<file path="src/rtl/signed_pow2_divide_sequencer.sv">
// Sequential signed divide by 2**S: one arithmetic right shift per clock, with a valid/ready handshake.
// Defining ROUND_TO_ZERO_EN truncates toward zero; otherwise the result rounds toward minus infinity.
module signed_pow2_divide_sequencer #(
  parameter int N  = 8,
  parameter int SW = 3
) (
  input  logic          clk,
  input  logic          rst,
  input  logic          in_valid,
  output logic          in_ready,
  input  logic [N-1:0]  in_a,
  input  logic [SW-1:0] in_s,
  output logic          out_valid,
  input  logic          out_ready,
  output logic [N-1:0]  out_res,
  output logic          busy
);

  typedef enum logic [1:0] {IDLE, SHIFT, DONE} state_t;

  state_t        state_reg;
  logic [N-1:0]  acc_reg;
  logic [SW-1:0] cnt_reg;
  logic          in_ready_reg;
  logic          out_valid_reg;
  logic          busy_reg;
`ifdef ROUND_TO_ZERO_EN
  logic          sticky_reg;
`endif

  always_ff @(posedge clk) begin
    if (rst) begin
      state_reg     <= IDLE;
      acc_reg       <= '0;
      cnt_reg       <= '0;
      in_ready_reg  <= 1'b1;
      out_valid_reg <= 1'b0;
      busy_reg      <= 1'b0;
`ifdef ROUND_TO_ZERO_EN
      sticky_reg    <= 1'b0;
`endif
    end else begin
      case (state_reg)
        IDLE: begin
          if (in_valid) begin
            acc_reg      <= in_a;
            cnt_reg      <= in_s;
            in_ready_reg <= 1'b0;
            busy_reg     <= 1'b1;
`ifdef ROUND_TO_ZERO_EN
            sticky_reg   <= 1'b0;
`endif
            if (in_s != '0) begin
              state_reg <= SHIFT;
            end else begin
              state_reg     <= DONE;
              out_valid_reg <= 1'b1;
            end
          end
        end
        SHIFT: begin
          // Counter stops at zero on the transition to DONE, so large S never wraps.
          acc_reg <= {acc_reg[N-1], acc_reg[N-1:1]};
          cnt_reg <= cnt_reg - 1'b1;
`ifdef ROUND_TO_ZERO_EN
          sticky_reg <= sticky_reg | acc_reg[0];
`endif
          if (cnt_reg == SW'(1)) begin
            state_reg     <= DONE;
            out_valid_reg <= 1'b1;
          end
        end
        DONE: begin
          if (out_ready) begin
            state_reg     <= IDLE;
            out_valid_reg <= 1'b0;
            busy_reg      <= 1'b0;
            in_ready_reg  <= 1'b1;
          end
        end
        default: begin
          state_reg     <= IDLE;
          out_valid_reg <= 1'b0;
          busy_reg      <= 1'b0;
          in_ready_reg  <= 1'b1;
        end
      endcase
    end
  end

  assign in_ready  = in_ready_reg;
  assign out_valid = out_valid_reg;
  assign busy      = busy_reg;

`ifdef ROUND_TO_ZERO_EN
  // A negative result that lost any one-bits is one too small for truncation toward zero.
  assign out_res = acc_reg + {{(N-1){1'b0}}, acc_reg[N-1] & sticky_reg};
`else
  assign out_res = acc_reg;
`endif

endmodule
</file>
<file path="config.mk">
export PLATFORM = ihp-sg13g2
export DESIGN_NAME = signed_pow2_divide_sequencer
export DESIGN_NICKNAME = d
export VERILOG_FILES = /design/src/rtl/signed_pow2_divide_sequencer.sv
export SDC_FILE = /design/constraint.sdc
export NUM_CORES = 1
export LEC_CHECK = 0
export ABC_CLOCK_PERIOD_IN_PS = 2200
export BUFFER_PORTS_ARGS = -buffer_cell sg13g2_buf_2
export CAP_MARGIN = 20
export CORE_AREA = 20 20 83 86
export DETAILED_ROUTE_END_ITERATION = 7
export DIE_AREA = 0 0 103 106
export PLACE_DENSITY_LB_ADDON = 0.15
export SLEW_MARGIN = 40
export SYNTH_ARGS = -nofsm -noshare
export SYNTH_HDL_FRONTEND = slang
export SYNTH_SLANG_ARGS = --single-unit
</file>
<file path="constraint.sdc">
create_clock -name clk -period 2.2 [get_ports clk]
set_clock_uncertainty 0.05 [all_clocks]
set_input_delay 0 -clock clk [delete_from_list [all_inputs] [get_ports clk]]
set_output_delay 0 -clock clk [all_outputs]
set_load 0.01 [all_outputs]
</file>
==> results of run 1 <==
## cell usage in the layout (no fill, tap or decap), types with 5 or more instances in the layout
master and instances:
dfrbpq_1 16, inv_1 6, tiehi 16, o21ai_1 20, dlygate4sd3_1 5, nor2_1 18, a21oi_1 8, mux2_1 7
nand2_1 5, buf_2 30
## through the flow
step	hold slack (ns)	setup slack (ns)	utilization, %
4_1_cts	0.00202	0.920	54.4
6_report	0.0269	0.908	54.8
3_5_place_dp	0.105	1.03	51.4
3_3_place_gp	0.101	1.09	51.4
5_1_grt	0.0252	0.810	54.8
2_1_floorplan	0.00272	1.37	-
## synth_stat cells (all sizes together)
cell type  number  area (µm²)
o21ai          20         181
nor2           18         131
dfrbpq         16         784
a21oi           9        87.1
mux2            7         127
inv             6        32.7
buf             5        78.0
nand2           5        36.3
nand2b          5        50.8
nand3           3        27.2
nand3b          2        25.4
nor3            2        25.4
or2             2        18.1
a22oi           1        10.8
nand4           1        10.9
nor2b           1        9.07
or3             1        12.7
tiehi           1        7.26
## critical path, stage by stage (launching register included)
cell and delay, ns:
dfrbpq_1 0.21, buf_1 0.14, nand2b_1 0.19, o21ai_1 0.13, a21oi_1 0.08, dlygate4sd3_1 0.38
## final cells by class
type	instances	area [µm²]	share of cell area, %
flip-flops and latches	16	784	37.9
multi-input cells	77	753	36.4
repair buffers	34	337	16.3
tie cells	16	116	5.61
clock buffers	5	45.4	2.19
inverters	6	32.7	1.58
## worst min-delay path by stage
stage                         start                   endpoint  slack, ns  cells after the start
after floorplan                 rst    out_res[7]$_SDFFE_PP0P_      0.003                      1
final                     out_ready  state_reg[1]$_SDFFE_PP0P_       0.03                      3
after global routing      out_ready  state_reg[1]$_SDFFE_PP0P_       0.03                      3
after global placement          rst    out_res[7]$_SDFFE_PP0P_       0.10                      2
after CTS                   in_s[0]    cnt_reg[0]$_SDFFE_PP0P_      0.002                      3
after detailed placement        rst    out_res[7]$_SDFFE_PP0P_       0.10                      2
## power groups by stage
stage | Combinational (µW) | Clock, µW | Sequential, µW
global placement | 113 | 0 | 452
CTS | 120 | 111 | 448
finish | 120 | 105 | 448
floorplan | 79.0 | 0 | 453
global route | 134 | 123 | 450
detailed placement | 115 | 0 | 453
## cells by family after synthesis
group / count (synthesis) / synth area share [%]
and+or+nand+nor: 40 / 20.9
AOI/OAI and AO/OA: 30 / 16.9
DFF: 16 / 47.4
buffers and inverters: 11 / 6.69
muxes: 7 / 7.68
other: 1 / 0.439
## metal layers
metal | share of wire, % | wire [µm] | GRT usage, % | vias to the layer above
Metal5 | 0 | 0 | 0 | -
Metal3 | 43 | 1340 | 6.58 | 16
Metal2 | 56 | 1750 | 11.6 | 352
Metal1 | - | - | - | 452
Metal4 | 1.5 | 48 | 0 | 0
## what timing repair did
item,in CTS,in global routing
resized for setup,0,0
hold buffers,4,1
hold endpoints to repair,5,1
==> impl_metrics.yaml, run 1 <==
place:
  io_buffers: 25
  dpl.cell_count: 144
  hpwl_um: 2470
  gp_congestion: 0.509
  dpl_cell_area_um2: 1940
detailed_routing:
  routed_via_density: 5.32
  num_vias: 820
  ant_nets: 0
  wl_per_cell_um: 20.4
  routed_wirelength_um: 3140
  firstDrtPassIters: 4
  drc: 0
  drt_iter0_drc: 24
die:
  dieWidth_um: 103
  pin_count: 26
  start_util_pct: 43.8
  die-area_um2: 10900
  fp.coreArea_um2: 3770
  tapCellCount: 0
  die_h_um: 106
  rows: 16
setup_path:
  arrival_ns: 1.31
  required_ns: 2.21
  critPathCaptureType: "register"
  rr_startpoint: "state_reg[1]$_SDFFE_PP0P_"
  rr_worst_depth: 5
  crit_path_max_fanout: 6
  critPathKind: "register to register"
  crit_end: "out_res[7]$_SDFFE_PP0P_"
  r2r_setup_slack_ns: 0.91
  startpoint_type: "register"
  r2r-end: "out_res[7]$_SDFFE_PP0P_"
  crit_start: "state_reg[1]$_SDFFE_PP0P_"
power_and_ir_drop:
  p_total_uw: 672
  p_sw_uw: 137
  peakVddDrop_mv: 1.84
  p_leak_uw: 0.116
  p_int_uw: 535
  p_comb_share_pct: 17.8
  swShare_pct: 20.4
  clkPwrFrac_pct: 15.6
  power_frac_seq_pct: 66.6
  pwr_density_cell_nw_per_um2: 325
cts:
  clock_path_buffers: 2
  cts_htree_levels: 2
  cts_sinks: 16
  cts_setup_buffers: 0
  cts-root-buf: "buf_2"
  clkSlewWorstSetupHoldPaths_ns: 0.04
  tritoncts: "built"
  clk_latency_ns: 0.18
  cts_made_buffers: 5
sta:
  finalCritPeriodShare_pct: 58.7
  slew_headroom_pct: 83.0
  finalMaxSlewViolations: 0
  hold_violations: 0
  rsz0062_at_grt: "false"
  setup_viol: 0
  fanout_violations: 0
  tightest_slew_ns: 0.427
  finalSetupTns_ns: 0
  fmax_mhz: 774
  fin_crit_ns: 1.29
hold_path:
  hold_class: "input pin to register"
flow_run:
  max-cap-violations: 0
grt:
  grt_pass1_vias: 830
  grt_max_degree: 9
  gr-total-overflow: 0
  grt_use_total_pct: 4.35
  grt_pass1_wl_um: 4980
  grt_antenna_before_repair: 0
yosys:
  synth.cell_area_um2: 1650
  syn_inst: 105
  ys_types: 24
  yosys_warnings: 1
  avgSynthCellArea_um2: 15.8
  seq_area_frac_synth_pct: 47.4
  synth-seq-cells: 16
outcome:
  status: "completed"
finish:
  fillers: 227
  diodes: 0
  drive_above_1_share_pct: 21.4
  largest_register_ffs: 8
  fin_cells: 154
  fin_area_um2: 2070
  area_growth_pct: 25.0
  nets: 171
No activity file was read; power rests on OpenSTA's default activity.
==> inputs of run 2 (changes only) <==
- ABC_AREA: default -> 1
- ABC_CLOCK_PERIOD_IN_PS: 2200 -> 1160
- clock period: 2.2 -> 1.16 ns (I/O delays scaled with it)
==> run 2 against run 1 <==
  * Register-to-register slack worse by 0.75 ns
  * Clock power is 90% higher
  * Non-clock buffer count stayed put
  * Global-route usage is 0.28 points lower
  * Utilization is 2.2 points lower
  * Power is 120% higher
  * Sequential power is 110% higher
  * Highest routed layer unchanged
  * Synthesized cell count is 1.9% lower
  * Design area is 4.0% lower
==> impl_metrics.yaml, run 2 <==
finish:
  nets: 170
  fin_area_um2: 1980
  mostFrequentLayoutCells: "buf_2 (30), a21oi_1 (21), dfrbpq_1 (16), tiehi (16), o21ai_1 (12)"
  final_common_cell: "buf_2"
  diodes: 0
  area_growth_pct: 26.8
  largest_register_ffs: 8
  drive_above_1_share_pct: 23.5
  fillers: 241
cts:
  cts_htree_levels: 2
  clock_path_buffers: 2
  cts_setup_buffers: 0
  clkSlewWorstSetupHoldPaths_ns: 0.05
  tritoncts: "built"
  cts_sinks: 16
  hold_buffers: 3
  cts-root-buf: "buf_2"
  post_cts_resized: 0
  cts_made_buffers: 5
  clk_latency_ns: 0.18
detailed_routing:
  wl_metal4_um: 7
  firstDrtPassIters: 4
  ant_nets: 0
  metal3_length_um: 1270
  wl_per_cell_um: 18.8
  routed_via_density: 5.02
  num_vias: 768
  wl_metal2_um: 1610
  drt_iter0_drc: 14
  drc: 0
  routed_wirelength_um: 2880
yosys:
  synth_top_area_cell: "dfrbpq_1"
  synth-seq-cells: 16
  yosysMostFrequentCell: "a21oi_1"
  ys_top_cells_by_count: "a21oi_1 (21), dfrbpq_1 (16), o21ai_1 (12)"
  ys_types: 19
  seq_area_frac_synth_pct: 50.1
  synth_ff_type: "dfrbpq_1"
  yosys_warnings: 1
  avgSynthCellArea_um2: 15.2
  syn_inst: 103
  synth_top_cell_area_share_pct: 50.1
  synth_area_leaders: "dfrbpq_1 (50%), a21oi_1 (12%), o21ai_1 (7.0%)"
  synth.cell_area_um2: 1570
sta:
  fmax_mhz: 996
  setup_viol: 0
  finalSetupTns_ns: 0
  tightest_slew_ns: 0.158
  hold_violations: 0
  setup_slack_ns: 0.156
  rsz0062_at_grt: "false"
  worst_hold_slack_ns: 0.0142
  fin_crit_ns: 1.00
  finalMaxSlewViolations: 0
  slew_headroom_pct: 93.7
  fanout_violations: 0
  finalCritPeriodShare_pct: 86.6
die:
  tapCellCount: 0
  die-area_um2: 10900
  pin_count: 26
  dieWidth_um: 103
  rows: 16
  start_util_pct: 41.5
  fp.coreArea_um2: 3770
  die_h_um: 106
setup_path:
  crit_path_max_fanout: 8
  r2r_setup_slack_ns: 0.16
  r2r-end: "out_res[2]$_SDFFE_PP0P_"
  critPathBufInv: 2
  required_ns: 1.17
  critical_path.top_delay_family: "buffers and inverters"
  crit_slowest_cell: "dfrbpq_1"
  critPathKind: "register to register"
  rr_worst_depth: 6
  cp_slowest_stage_delay_ns: 0.24
  crit_chain: "inv_2 > nor2_2 > buf_1 > nor2b_1 > a21oi_1 > a21oi_1"
  rr_startpoint: "state_reg[0]$_SDFFE_PP0P_"
  cpMostUsedCell: "a21oi_1"
  critPathCaptureType: "register"
  arrival_ns: 1.01
  startpoint_type: "register"
grt:
  grt_use_total_pct: 4.07
  grt_pass1_vias: 811
  grt_antenna_before_repair: 0
  grt_pass1_wl_um: 4700
  grt_max_degree: 9
  gr-total-overflow: 0
power_and_ir_drop:
  pwr_density_cell_nw_per_um2: 748
  peakVddDrop_mv: 4.31
  p_leak_uw: 0.118
place:
  gp_congestion: 0.491
  dp_slack_ns: 0.169
  dpl_cell_area_um2: 1870
  hpwl_um: 2370
  io_buffers: 25
outcome:
  status: "completed"
hold_path:
  hold-path-endpoint: "out_res[7]$_SDFFE_PP0P_"
  holdPathStages: 3
  hold_class: "input pin to register"
  min_from: "in_valid"
flow_run:
  max-cap-violations: 0
==> run 2: how the worst max path moves through the flow <==
stage	start	to	cells after the start	slack [ns]
3_3_place_gp	state_reg[0]$_SDFFE_PP0P_	out_res[1]$_SDFFE_PP0P_	6	0.22
4_1_cts	state_reg[0]$_SDFFE_PP0P_	out_res[2]$_SDFFE_PP0P_	6	0.16
6_report	state_reg[0]$_SDFFE_PP0P_	out_res[2]$_SDFFE_PP0P_	6	0.16
3_5_place_dp	state_reg[0]$_SDFFE_PP0P_	out_res[2]$_SDFFE_PP0P_	6	0.17
2_1_floorplan	state_reg[1]$_SDFFE_PP0P_	out_res[4]$_SDFFE_PP0P_	5	0.32
5_1_grt	state_reg[0]$_SDFFE_PP0P_	out_res[6]$_SDFFE_PP0P_	6	0.05
==> run 2: stage by stage <==
step / cells / total power, µW / util (%)
final: 153 / 1480 / 52.6
after floorplan: 118 / 1190 / -
after global placement: 144 / 1280 / 49.7
after CTS: 152 / 1500 / 52.2
after detailed placement: 144 / 1290 / 49.7
after global routing: 153 / 1580 / 52.6
==> run 2: routing by layer <==
metal	share of wire, %	GRT usage [%]
Metal3	44	6.75
Metal4	0.24	0
Metal5	0	0
Metal2	56	10.0
==> run 2: cell families after synthesis <==
| logic type | Yosys count | synth area share [%] |
|---|---|---|
| AOI/OAI and AO/OA | 33 | 19.1 |
| buffers and inverters | 15 | 8.00 |
| DFF | 16 | 50.1 |
| other | 1 | 0.463 |
| and+or+nand+nor | 38 | 22.4 |
==> run 2: final cells by class <==
type	instances	area, µm²	share of cell area [%]
clock buffers	5	45.4	2.29
inverters	11	61.7	3.11
multi-input cells	71	650	32.7
flip-flops and latches	16	784	39.5
tie cells	16	116	5.85
repair buffers	34	328	16.5
==> run 2: power by group <==
| group | total (µW) | internal [µW] | switching, µW |
|---|---|---|---|
| clock | 200 | 85.0 | 115 |
| sequential | 944 | 890 | 53.9 |
| combinational | 340 | 143 | 197 |
| total | 1480 | 1120 | 366 |
==> run 2: worst reg2reg max path, stage by stage (launching register included) <==
cell	delay, ns
dfrbpq_1	0.24
inv_2	0.07
nor2_2	0.13
buf_1	0.18
nor2b_1	0.06
a21oi_1	0.07
a21oi_1	0.08
